<file path="src/rtl/uart_tx.sv">
// Byte-wide UART transmitter: bus writes fill a small FIFO that is sent as 8N1 frames, LSB first.
// Define UART_TX_PARITY_EN to add an even-parity bit between the data bits and the stop bit.
module uart_tx #(
    parameter int FREQ  = 27000000,
    parameter int BAUD  = 115200,
    parameter int DEPTH = 4
) (
    input  logic       clk_i,
    input  logic       rst_i,
    input  logic       write_i,
    input  logic [7:0] val_i,
    output logic       tx_o,
    output logic       full_o,
    output logic       busy_o,
    output logic       overflow_o
);
    localparam int CLKS_PER_BIT = FREQ / BAUD;
    localparam int PW = $clog2(DEPTH);
    localparam int CW = $clog2(CLKS_PER_BIT);

`ifdef UART_TX_PARITY_EN
    typedef enum logic [2:0] {S_IDLE, S_START, S_DATA, S_PARITY, S_STOP} state_t;
`else
    typedef enum logic [2:0] {S_IDLE, S_START, S_DATA, S_STOP} state_t;
`endif

    state_t        state;
    logic [7:0]    mem [DEPTH];
    logic [PW-1:0] wr_ptr;
    logic [PW-1:0] rd_ptr;
    logic [PW:0]   count;
    logic [7:0]    shift;
    logic [2:0]    bit_idx;
    logic [CW-1:0] baud_cnt;
    logic          push;
    logic          pop;
    logic          bit_end;
`ifdef UART_TX_PARITY_EN
    logic          parity;
`endif

    // full is judged on the pre-edge count, so a write while full is dropped even if IDLE pops.
    assign full_o  = (count == (PW+1)'(DEPTH));
    assign push    = write_i && !full_o;
    assign pop     = (state == S_IDLE) && (count != '0);
    assign busy_o  = (state != S_IDLE) || (count != '0);
    assign bit_end = (baud_cnt == CW'(CLKS_PER_BIT - 1));

    always_ff @(posedge clk_i) begin
        if (push) begin
            mem[wr_ptr] <= val_i;
        end
    end

    always_ff @(posedge clk_i or posedge rst_i) begin
        if (rst_i) begin
            wr_ptr     <= '0;
            rd_ptr     <= '0;
            count      <= '0;
            overflow_o <= 1'b0;
        end else begin
            if (push) begin
                wr_ptr <= wr_ptr + PW'(1);
            end
            if (pop) begin
                rd_ptr <= rd_ptr + PW'(1);
            end
            if (push && !pop) begin
                count <= count + (PW+1)'(1);
            end else if (pop && !push) begin
                count <= count - (PW+1)'(1);
            end
            if (write_i && full_o) begin
                overflow_o <= 1'b1;
            end
        end
    end

    always_ff @(posedge clk_i or posedge rst_i) begin
        if (rst_i) begin
            state    <= S_IDLE;
            tx_o     <= 1'b1;
            shift    <= '0;
            bit_idx  <= '0;
            baud_cnt <= '0;
`ifdef UART_TX_PARITY_EN
            parity   <= 1'b0;
`endif
        end else begin
            case (state)
                S_IDLE: begin
                    tx_o <= 1'b1;
                    if (pop) begin
                        shift    <= mem[rd_ptr];
                        baud_cnt <= '0;
                        tx_o     <= 1'b0;
                        state    <= S_START;
`ifdef UART_TX_PARITY_EN
                        parity   <= ^mem[rd_ptr];
`endif
                    end
                end
                S_START: begin
                    if (bit_end) begin
                        baud_cnt <= '0;
                        tx_o     <= shift[0];
                        bit_idx  <= '0;
                        state    <= S_DATA;
                    end else begin
                        baud_cnt <= baud_cnt + CW'(1);
                    end
                end
                S_DATA: begin
                    if (bit_end) begin
                        baud_cnt <= '0;
                        if (bit_idx == 3'd7) begin
`ifdef UART_TX_PARITY_EN
                            tx_o  <= parity;
                            state <= S_PARITY;
`else
                            tx_o  <= 1'b1;
                            state <= S_STOP;
`endif
                        end else begin
                            // shift[1] is the next bit once this shift lands.
                            shift   <= shift >> 1;
                            tx_o    <= shift[1];
                            bit_idx <= bit_idx + 3'd1;
                        end
                    end else begin
                        baud_cnt <= baud_cnt + CW'(1);
                    end
                end
`ifdef UART_TX_PARITY_EN
                S_PARITY: begin
                    if (bit_end) begin
                        baud_cnt <= '0;
                        tx_o     <= 1'b1;
                        state    <= S_STOP;
                    end else begin
                        baud_cnt <= baud_cnt + CW'(1);
                    end
                end
`endif
                S_STOP: begin
                    if (bit_end) begin
                        baud_cnt <= '0;
                        state    <= S_IDLE;
                    end else begin
                        baud_cnt <= baud_cnt + CW'(1);
                    end
                end
                default: begin
                    tx_o  <= 1'b1;
                    state <= S_IDLE;
                end
            endcase
        end
    end
endmodule

</file>
<file path="config.mk">
export PLATFORM = ihp-sg13g2
export DESIGN_NAME = uart_tx
export DESIGN_NICKNAME = d
export VERILOG_FILES = /design/src/rtl/uart_tx.sv
export SDC_FILE = /design/constraint.sdc
export NUM_CORES = 1
export LEC_CHECK = 0
export ABC_CLOCK_PERIOD_IN_PS = 1130
export BUFFER_PORTS_ARGS = -buffer_cell sg13g2_buf_2
export CELL_PAD_IN_SITES_DETAIL_PLACEMENT = 1
export CELL_PAD_IN_SITES_GLOBAL_PLACEMENT = 1
export CORE_ASPECT_RATIO = 0.75
export CORE_MARGIN = 20
export CORE_UTILIZATION = 46
export DETAILED_ROUTE_END_ITERATION = 8
export GPL_ROUTABILITY_DRIVEN = 1
export PLACE_DENSITY = 0.82
export SLEW_MARGIN = 20
export SYNTH_ARGS = -nofsm -noshare
export SYNTH_HDL_FRONTEND = slang
export SYNTH_SLANG_ARGS = --single-unit
</file>
<file path="constraint.sdc">
create_clock -name clk_i -period 1.13 [get_ports clk_i]
set_input_delay 0.113 -clock clk_i [delete_from_list [all_inputs] [get_ports clk_i]]
set_output_delay 0.113 -clock clk_i [all_outputs]
set_load 0.01 [all_outputs]
</file>
==> results of run 1 <==
-- cell usage in the layout (no fill, tap or decap), drive strengths merged, types with 4 or more instances in the layout --
cell         count
a21o             5
a21oi           13
a221oi          11
and2             4
buf             93
dfrbpq          62
dlygate4sd3      9
inv             14
mux2            46
nand2           10
nand2b           9
nand3            5
nor2            11
nor3            11
o21ai           21
or3              4
tiehi           32
xnor2            6
-- worst reg2reg max path: cells and delay by family (launching register included) --
kind            cells  stage delay, ps
compound gates      1              80
buf+inv             2             240
flops               1             200
simple gates        3             440
-- power by group --
group,internal (mW),total (mW),switching (mW)
sequential,4.23,4.65,0.417
combinational,1.07,1.86,0.789
clock,1.20,1.86,0.660
total,6.50,8.36,1.87
-- worst max-delay path by stage --
stage,slack (ps),cells after the start,to
2_1_floorplan,4,5,shift[0]$_DFFE_PP0P_
3_3_place_gp,70,6,state[0]$_DFFE_PP0P_
3_5_place_dp,30,4,shift[2]$_DFFE_PP0P_
4_1_cts,10,6,state[0]$_DFFE_PP0P_
5_1_grt,-20,5,busy_o
6_report,40,5,busy_o
-- per-layer routing --
metal | track usage | vias to the layer above
Metal2 | 0.159 | 1053
Metal4 | 0 | 0
Metal1 | - | 1213
Metal5 | 0 | -
Metal3 | 0.0979 | 27
-- cell type report --
cell class	count	area (um^2)
fillers	712	4650
flip-flops and latches	62	3050
multi-input cells	179	2280
repair buffers	72	677
clock buffers	30	486
tie cells	32	232
inverters	12	67.1
clock inverters	2	10.9
-- what timing repair did --
action	4_1_cts	5_1_grt
setup endpoints to repair	4	10
setup buffers	3	14
endpoints found under the hold margin	31	0
resized for setup	8	8
hold buffers	9	0
pin swaps	2	4
-- kinds of logic (layout without fill, tap and decap cells) --
group,count (synthesis),after routing,share of synthesized area
buffers and inverters,29,116,0.0401
muxes,47,47,0.158
and+or+nand+nor,73,73,0.131
AOI/OAI and AO/OA,51,51,0.0983
xor gates and xnor gates,8,8,0.0210
other,1,32,0.00132
DFF,62,62,0.550
-- per-stage QoR --
stage	setup WS (ps)	util	cells	instance area, um^2	total power [mW]
2_1_floorplan	4.46	-	302	5750	5.89
3_3_place_gp	67.1	0.522	331	5980	6.28
5_1_grt	-20.3	0.594	389	6800	8.77
6_report	38.2	0.594	389	6800	8.36
3_5_place_dp	27.6	0.522	331	5980	6.40
4_1_cts	10.7	0.582	375	6660	8.35
-- registers in the layout, indices dropped and copies added (netlist names) --
signal,cells
rd_ptr,2
overflow_o,1
count,3
wr_ptr,2
state,2
mem,32
baud_cnt,8
tx_o,1
shift,8
bit_idx,3
==> results.sh, run 1 <==
export IMPL_antenna_left=0
export IMPL_wire_per_inst_um=25.7
export IMPL_cp_data_required_time_ps=1020
export IMPL_ys_warn_count=1
export IMPL_violations="fanout limit"
export IMPL_r2r_end="bit_idx[0]$_DFFE_PP0P_"
export IMPL_setup_tns_ps=0
export IMPL_nNetsFinal=387
export IMPL_wl_metal3_mm=4.34
export IMPL_first_pass_iters=4
export IMPL_cts_tree="built"
export IMPL_clk_latency_ps=330
export IMPL_clkSinkCount=62
export IMPL_final_hold_viol_count=0
export IMPL_taps=0
export IMPL_cap_violations=0
export IMPL_synth_ff_type="dfrbpq_1"
export IMPL_cp_cell_sequence="nor3_2, and2_2, buf_8, inv_2, buf_2"
export IMPL_synth_top_cells_by_count="62 x dfrbpq_1, 46 x mux2_1, 21 x o21ai_1"
export IMPL_wirelength_metal2_mm=5.55
export IMPL_vias=2293
export IMPL_seq_area_frac_synth=0.550
export IMPL_clock_skew_ps=5.50
export IMPL_hp_class="input port to asynchronous set/reset pin"
export IMPL_initial_core_util=0.482
export IMPL_fin_crit_sh=0.966
export IMPL_ys_seq_elements=62
export IMPL_clk_path_buf_depth=2
export IMPL_synthCells=271
export IMPL_critPathLaunch="count[0]$_DFFE_PP0P_"
export IMPL_cp_slowest_cell="dfrbpq_2"
export IMPL_synth_distinct_cells=33
export IMPL_grt_pass1_wl_mm=15.7
export IMPL_clock_fmax_mhz=916
export IMPL_htreeDepth=4
export IMPL_ios=15
export IMPL_worst_path_largest_cell_delay_ps=200
export IMPL_regToRegSetupSlack_ps=50
export IMPL_antenna_cells=0
export IMPL_netlist_area_um2=5520
export IMPL_drv_fanout=1
export IMPL_worst_path_buf_inv=3
export IMPL_gp_congestion=0.483
export IMPL_numCtsBuffers=17
export IMPL_clk_pin_slew_worst_paths_ps=30
export IMPL_io_buffers=14
export IMPL_worst_pin_slew_ps=229
export IMPL_die_h_um=135
export IMPL_ys_top_cells_by_area="dfrbpq_1 55%, mux2_1 15%, o21ai_1 3.5%"
export IMPL_drv_slew=0
export IMPL_ff2ff_path_depth=6
export IMPL_setup_viol=0
export IMPL_vias_per_cell=5.89
export IMPL_final_layout_size_suffix_gt1_frac=0.157
export IMPL_power_leakage_nw=295
export IMPL_max_vdd_ir_drop_mv=8.00
export IMPL_totalWireLength_mm=9.98
export IMPL_core_region_area_um2=11500
export IMPL_path_max_fanout=4
export IMPL_yosys_area_top_type_share=0.550
export IMPL_overflow=0
export IMPL_synth_most_common_cell="dfrbpq_1"
export IMPL_synth_largest_area_cell="dfrbpq_1"
export IMPL_cp_start_kind="register"
export IMPL_std_cell_rows=24
export IMPL_fp_dieW_um=166
export IMPL_end_kind="primary output"
export IMPL_dieArea_um2=22400
export IMPL_fin_crit_ps=1090
export IMPL_holdWs_ps=141
export IMPL_drtIter0Drc=85
export IMPL_drcViolationCount=0
export IMPL_routed_top_layer="Metal4"
export IMPL_clockRootBuffer="buf_4"
export IMPL_r2r_start="baud_cnt[1]$_DFFE_PP0P_"
export IMPL_cp_top_family="simple AND/OR/NAND/NOR gates"
export IMPL_dpl_hpwl_mm=6.79
export IMPL_path_class="register to primary output"
export IMPL_critical_path_arrival_ps=980
export IMPL_layout_area_overhead_vs_synth_pct=23.3
export IMPL_grt_pass1_vias=2471
export IMPL_grt_use_total=0.0622
export IMPL_powerDensity_nw_per_um2=1230
export IMPL_grt_max_degree=17
export IMPL_antenna_found_initial=0
export IMPL_max_slew_margin=0.909
export IMPL_wl_metal4_um=94
export IMPL_avgSynthCellArea_um2=20.4
export IMPL_outcome="finished with violations"
Power figures use the tool's default switching activity.
==> run 2: changes to the inputs <==
--- a/config.mk
+++ b/config.mk
@@ -10,7 +10,7 @@
 export CELL_PAD_IN_SITES_DETAIL_PLACEMENT = 1
 export CELL_PAD_IN_SITES_GLOBAL_PLACEMENT = 1
 export CORE_ASPECT_RATIO = 0.75
-export CORE_MARGIN = 20
+export CORE_MARGIN = 35
 export CORE_UTILIZATION = 46
 export DETAILED_ROUTE_END_ITERATION = 8
 export GPL_ROUTABILITY_DRIVEN = 1
==> results.sh, run 2 (synthesized netlist as in run 1, its figures left out) <==
export IMPL_worst_path_buf_inv=0
export IMPL_rsz0062_at_grt="true"
export IMPL_antenna_found_initial=0
export IMPL_gp_congestion=0.475
export IMPL_layout_area_overhead_vs_synth_pct=22.0
export IMPL_initial_core_util=0.482
export IMPL_pre_cts_ws_ps=36.9
export IMPL_largest_reg_flops=32
export IMPL_die_h_um=165
export IMPL_numCtsBuffers=17
export IMPL_critical_path_arrival_ps=1260
export IMPL_top_register="mem"
export IMPL_final_cell_mix="56 x dfrbpq_1, 46 x mux2_1, 41 x buf_1"
export IMPL_fin_crit_ps=1050
export IMPL_wire_per_inst_um=25.5
export IMPL_path_class="register to register"
export IMPL_nNetsFinal=378
export IMPL_clock_skew_ps=3.21
export IMPL_cp_cell_sequence="or2_1, or4_2, a21oi_1, a21oi_1"
export IMPL_vias=2218
export IMPL_clkSinkCount=62
export IMPL_clk_pin_slew_worst_paths_ps=30
export IMPL_cap_violations=0
export IMPL_final_cell_area_um2=6730
export IMPL_io_buffers=14
export IMPL_grt_pass1_vias=2452
export IMPL_final_hold_viol_count=0
export IMPL_ff2ff_path_depth=4
export IMPL_drv_fanout=1
export IMPL_taps=0
export IMPL_clockRootBuffer="buf_4"
export IMPL_crit_top_cell="a21oi_1"
export IMPL_grt_pass1_wl_mm=15.5
export IMPL_path_max_fanout=6
export IMPL_cp_start_kind="register"
export IMPL_end_kind="register"
export IMPL_final_common_cell="dfrbpq_1"
export IMPL_std_cell_rows=24
export IMPL_place_area_um2=5980
export IMPL_grt_max_degree=17
export IMPL_regToRegSetupSlack_ps=80
export IMPL_antenna_cells=0
export IMPL_worst_pin_slew_ps=238
export IMPL_fp_dieW_um=196
export IMPL_clock_fmax_mhz=952
export IMPL_cp_slowest_cell="or4_2"
export IMPL_max_vdd_ir_drop_mv=11.9
export IMPL_htreeDepth=4
export IMPL_vias_per_cell=5.84
export IMPL_final_layout_size_suffix_gt1_frac=0.158
export IMPL_clk_latency_ps=340
export IMPL_worst_path_largest_cell_delay_ps=310
export IMPL_dieArea_um2=32400
export IMPL_cp_depth=4
export IMPL_setup_slack_ps=79.5
export IMPL_cp_top_family="simple AND/OR/NAND/NOR gates"
export IMPL_totalWireLength_mm=9.71
export IMPL_fin_crit_sh=0.930
export IMPL_setup_viol=0
export IMPL_clk_path_buf_depth=2
export IMPL_cp_data_required_time_ps=1340
export IMPL_drtIter0Drc=121
export IMPL_powerDensity_nw_per_um2=1230
export IMPL_crit_end="baud_cnt[5]$_DFFE_PP0P_"
export IMPL_r2r_start="baud_cnt[2]$_DFFE_PP0P_"
export IMPL_r2r_end="baud_cnt[5]$_DFFE_PP0P_"
export IMPL_cts_tree="built"
export IMPL_grt_use_total=0.0420
export IMPL_drv_slew=0
export IMPL_hp_class="input port to asynchronous set/reset pin"
export IMPL_violations="fanout limit"
export IMPL_max_slew_margin=0.905
export IMPL_first_pass_iters=4
export IMPL_ios=15
export IMPL_antenna_left=0
export IMPL_overflow=0
export IMPL_dpl_hpwl_mm=6.78
export IMPL_core_region_area_um2=11500
export IMPL_critPathLaunch="baud_cnt[2]$_DFFE_PP0P_"
export IMPL_outcome="finished with violations"
export IMPL_drcViolationCount=0
export IMPL_largest_registers="mem x32, baud_cnt x8, shift x8"
export IMPL_power_leakage_nw=300
## run 2: cell types whose count changed in the layout (fill, tap and decap cells not counted), moves of 3 or more
| cell | previous run | this run |
|---|---|---|
| buf_4 | 4 | 7 |
| dfrbpq_2 | 9 | 6 |
| dfrbpq_1 | 53 | 56 |
| buf_1 | 53 | 41 |
## run 2: final cells by class
| class | count | area [um^2] |
|---|---|---|
| Fill cell | 721 | 4720 |
| Sequential cell | 62 | 3050 |
| Clock inverter | 2 | 10.9 |
| Clock buffer | 30 | 486 |
| Inverter | 12 | 65.3 |
| Timing Repair Buffer | 63 | 619 |
| Tie cell | 32 | 232 |
| Multi-Input combinational cell | 179 | 2270 |
## run 2: stage by stage
| step | cells | power [mW] | hold slack (ps) | util | setup TNS (ps) |
|---|---|---|---|---|---|
| floorplan | 302 | 5.89 | 237 | - | 0 |
| global placement | 331 | 6.29 | 271 | 0.522 | 0 |
| detailed placement | 331 | 6.39 | 283 | 0.522 | 0 |
| CTS | 374 | 8.35 | 109 | 0.582 | 0 |
| global route | 380 | 8.71 | 105 | 0.588 | -2.56 |
| finish | 380 | 8.32 | 115 | 0.588 | 0 |
## run 2: worst min path at each step
stage          slack, ps                       to  depth (start not counted)
6_report             110  baud_cnt[3]$_DFFE_PP0P_                          2
2_1_floorplan        240   overflow_o$_DFFE_PP0P_                          1
4_1_cts              110  baud_cnt[2]$_DFFE_PP0P_                          2
5_1_grt              100  baud_cnt[2]$_DFFE_PP0P_                          2
3_5_place_dp         280   overflow_o$_DFFE_PP0P_                          1
3_3_place_gp         270   overflow_o$_DFFE_PP0P_                          1
## run 2: where the power goes
| part | total, mW | internal (mW) | switching (mW) |
|---|---|---|---|
| Clock | 1.86 | 1.20 | 0.661 |
| Sequential | 4.64 | 4.22 | 0.420 |
| Combinational | 1.81 | 1.07 | 0.742 |
| Total | 8.32 | 6.49 | 1.82 |
## run 2: worst register-to-register path, stage by stage, from the launching register on
cell	delay (ps)
dfrbpq_2	200
or2_1	130
or4_2	310
a21oi_1	210
a21oi_1	70
## run 2: per-layer routing
metal | track usage | routed length, um | share of wire
Metal2 | 0.104 | 5290 | 0.54
Metal3 | 0.0679 | 4320 | 0.45
Metal4 | 0 | 98 | 0.010
Metal5 | 0 | 0 | 0
## run 2: timing repair
| item | CTS | global route |
|---|---|---|
| setup buffers | 3 | 6 |
| setup endpoints to repair | 1 | 29 |
| resized for setup | 6 | 9 |
| hold buffers | 9 | 0 |
| hold endpoints to repair | 33 | 0 |
| pin swaps | 2 | 3 |
==> run 3: changes to the inputs <==
--- a/config.mk
+++ b/config.mk
@@ -5,13 +5,14 @@
 export SDC_FILE = /design/constraint.sdc
 export NUM_CORES = 1
 export LEC_CHECK = 0
+export ABC_AREA = 1
 export ABC_CLOCK_PERIOD_IN_PS = 1130
 export BUFFER_PORTS_ARGS = -buffer_cell sg13g2_buf_2
 export CELL_PAD_IN_SITES_DETAIL_PLACEMENT = 1
 export CELL_PAD_IN_SITES_GLOBAL_PLACEMENT = 1
 export CORE_ASPECT_RATIO = 0.75
 export CORE_MARGIN = 35
-export CORE_UTILIZATION = 46
+export CORE_UTILIZATION = 44
 export DETAILED_ROUTE_END_ITERATION = 8
 export GPL_ROUTABILITY_DRIVEN = 1
 export PLACE_DENSITY = 0.82
==> results.sh, run 3 <==
export IMPL_htreeDepth=4
export IMPL_clock_fmax_mhz=941
export IMPL_wirelength_metal2_mm=5.63
export IMPL_final_cell_mix="80 x nand2_1, 71 x o21ai_1, 55 x dfrbpq_1"
export IMPL_yosys_area_top_type_share=0.543
export IMPL_p_int_mw=5.34
export IMPL_fin_crit_ps=1060
export IMPL_grt_max_degree=17
export IMPL_final_cell_area_um2=6610
export IMPL_final_common_cell="nand2_1"
export IMPL_p_total_mw=6.79
export IMPL_numCtsBuffers=17
export IMPL_overflow=0
export IMPL_taps=0
export IMPL_antenna_found_initial=0
export IMPL_vias_per_cell=5.62
export IMPL_seq_area_frac_synth=0.543
export IMPL_dpl_hpwl_mm=7.89
export IMPL_clockRootBuffer="buf_4"
export IMPL_top_register="mem"
export IMPL_grt_use_total=0.0441
export IMPL_synth_ff_type="dfrbpq_1"
export IMPL_clk_latency_ps=330
export IMPL_setup_slack_ps=67.0
export IMPL_synthCells=363
export IMPL_drtIter0Drc=70
export IMPL_outcome="finished with violations"
export IMPL_ios=15
export IMPL_std_cell_rows=25
export IMPL_wl_metal4_um=181
export IMPL_die_h_um=168
export IMPL_p_seq_frac=0.595
export IMPL_final_layout_size_suffix_gt1_frac=0.160
export IMPL_ys_warn_count=1
export IMPL_worst_path_largest_cell_delay_ps=210
export IMPL_max_slew_margin=0.907
export IMPL_avgSynthCellArea_um2=15.4
export IMPL_violations="fanout limit"
export IMPL_powerDensity_nw_per_um2=1030
export IMPL_grt_pass1_vias=2762
export IMPL_netlist_area_um2=5600
export IMPL_largest_reg_flops=32
export IMPL_vias=2570
export IMPL_drv_slew=0
export IMPL_path_class="register to primary output"
export IMPL_cp_data_required_time_ps=1020
export IMPL_drcViolationCount=0
export IMPL_swShare=0.214
export IMPL_cp_slowest_cell="dfrbpq_2"
export IMPL_core_region_area_um2=12300
export IMPL_end_kind="primary output"
export IMPL_path_max_fanout=4
export IMPL_synth_largest_area_cell="dfrbpq_1"
export IMPL_clock_skew_ps=3.92
export IMPL_max_vdd_ir_drop_mv=28.3
export IMPL_place_area_um2=6050
export IMPL_crit_top_cell="buf_2"
export IMPL_gp_congestion=0.476
export IMPL_clk_path_buf_depth=2
export IMPL_nNetsFinal=468
export IMPL_fin_util=0.538
export IMPL_critical_path_arrival_ps=950
export IMPL_cp_cell_sequence="nor3_2, nand2_2, buf_2, buf_2"
export IMPL_cp_start_kind="register"
export IMPL_setup_viol=0
export IMPL_clk_pin_slew_worst_paths_ps=30
export IMPL_synth_distinct_cells=28
export IMPL_final_hold_viol_count=0
export IMPL_p_switching_mw=1.45
export IMPL_initial_core_util=0.455
export IMPL_worst_pin_slew_ps=232
export IMPL_first_pass_iters=4
export IMPL_dieArea_um2=33600
export IMPL_drv_fanout=1
export IMPL_fp_dieW_um=200
export IMPL_grt_pass1_wl_mm=17.0
export IMPL_synth_top_cells_by_count="80 x nand2_1, 71 x o21ai_1, 62 x dfrbpq_1"
export IMPL_fin_crit_sh=0.941
export IMPL_antenna_left=0
export IMPL_pwr_share_clk=0.246
export IMPL_totalWireLength_mm=10.5
export IMPL_hp_class="input port to register"
export IMPL_cap_violations=0
export IMPL_largest_registers="mem x32, baud_cnt x8, shift x8"
export IMPL_ys_top_cells_by_area="dfrbpq_1 54%, o21ai_1 12%, nand2_1 10%"
export IMPL_antenna_cells=0
export IMPL_clkSinkCount=62
export IMPL_wire_per_inst_um=23.0
export IMPL_synth_most_common_cell="nand2_1"
export IMPL_layout_area_overhead_vs_synth_pct=18.2
export IMPL_pre_cts_ws_ps=1.37
export IMPL_power_leakage_nw=341
export IMPL_cts_tree="built"
export IMPL_combPwrFrac=0.159
export IMPL_io_buffers=14
export IMPL_wl_metal3_mm=4.69
export IMPL_ys_seq_elements=62
==> run 3: cell types whose count changed in the layout (fill, tap and decap cells not counted), sizes merged, moves of 10 or more <==
cell	delta
o21ai	+50
inv	+43
nand3	+16
mux2	-45
a221oi	-11
buf	-10
nand2	+72
==> run 3: worst paths after layout <==
path,slack (ps),cells after the start,to,from
max,70,4,busy_o,count[0]$_DFFE_PP0P_
min in group asynchronous,60,2,tx_o$_DFFE_PP1P_,rst_i
min reg2reg,290,2,mem[0][5]$_DFFE_PP_,mem[0][5]$_DFFE_PP_
max reg2reg,70,10,shift[5]$_DFFE_PP0P_,state[0]$_DFFE_PP0P_
min,20,3,mem[1][3]$_DFFE_PP_,val_i[3]
max in group asynchronous,760,3,wr_ptr[0]$_DFFE_PP0P_,rst_i
==> run 3: worst max-delay path: cells and delay by family, from the launching register on <==
| family | cells | cell delay [ps] |
|---|---|---|
| flops | 1 | 210 |
| simple gates | 2 | 220 |
| buf+inv | 2 | 190 |
==> run 3: repair_timing <==
action / in CTS / in global routing
setup buffers: 2 / 6
pin swaps: 1 / 5
gates resized for setup: 3 / 16
endpoints found under the setup margin: 10 / 40
hold buffers: 1 / 0
hold endpoints to repair: 1 / 0
==> run 3: per-stage QoR <==
step / cells / setup TNS, ps / hold slack, ps
2_1_floorplan: 394 / 0 / 246
3_3_place_gp: 429 / 0 / 277
3_5_place_dp: 429 / 0 / 284
4_1_cts: 451 / 0 / 10.9
5_1_grt: 457 / -27.9 / 5.06
6_report: 457 / 0 / 20.6
==> run 3: cell type report <==
type	count	area [um^2]
Clock buffer	17	392
Clock inverter	2	10.9
Fill cell	870	5680
Inverter	55	328
Multi-Input combinational cell	231	2020
Sequential cell	62	3050
Tie cell	32	232
Timing Repair Buffer	58	577
==> run 3: power by group through the flow <==
stage / registers (mW) / logic (mW) / clock network (mW)
after floorplan: 3.99 / 0.812 / 0
after global placement: 4.04 / 0.934 / 0
after detailed placement: 4.06 / 0.999 / 0
after CTS: 4.03 / 1.04 / 1.70
after global routing: 4.09 / 1.24 / 1.80
final: 4.04 / 1.08 / 1.67
==> run 3: logic make-up (layout without fill, tap and decap cells) <==
| family | after synthesis | in the layout | share of synthesized area |
|---|---|---|---|
| AOI/OAI and AO/OA | 95 | 95 | 0.156 |
| xor gates and xnor gates | 5 | 5 | 0.0130 |
| buffers and inverters | 69 | 132 | 0.0957 |
| DFF | 62 | 62 | 0.543 |
| muxes | 1 | 1 | 0.00324 |
| other | 1 | 32 | 0.00130 |
| and+or+nand+nor | 130 | 130 | 0.188 |
==> run 3: metal layers <==
layer	vias to the layer above	global-route usage	part of all wire
Metal4	0	0	0.017
Metal5	-	0	0
Metal3	40	0.0744	0.45
Metal1	1379	-	-
Metal2	1151	0.105	0.54
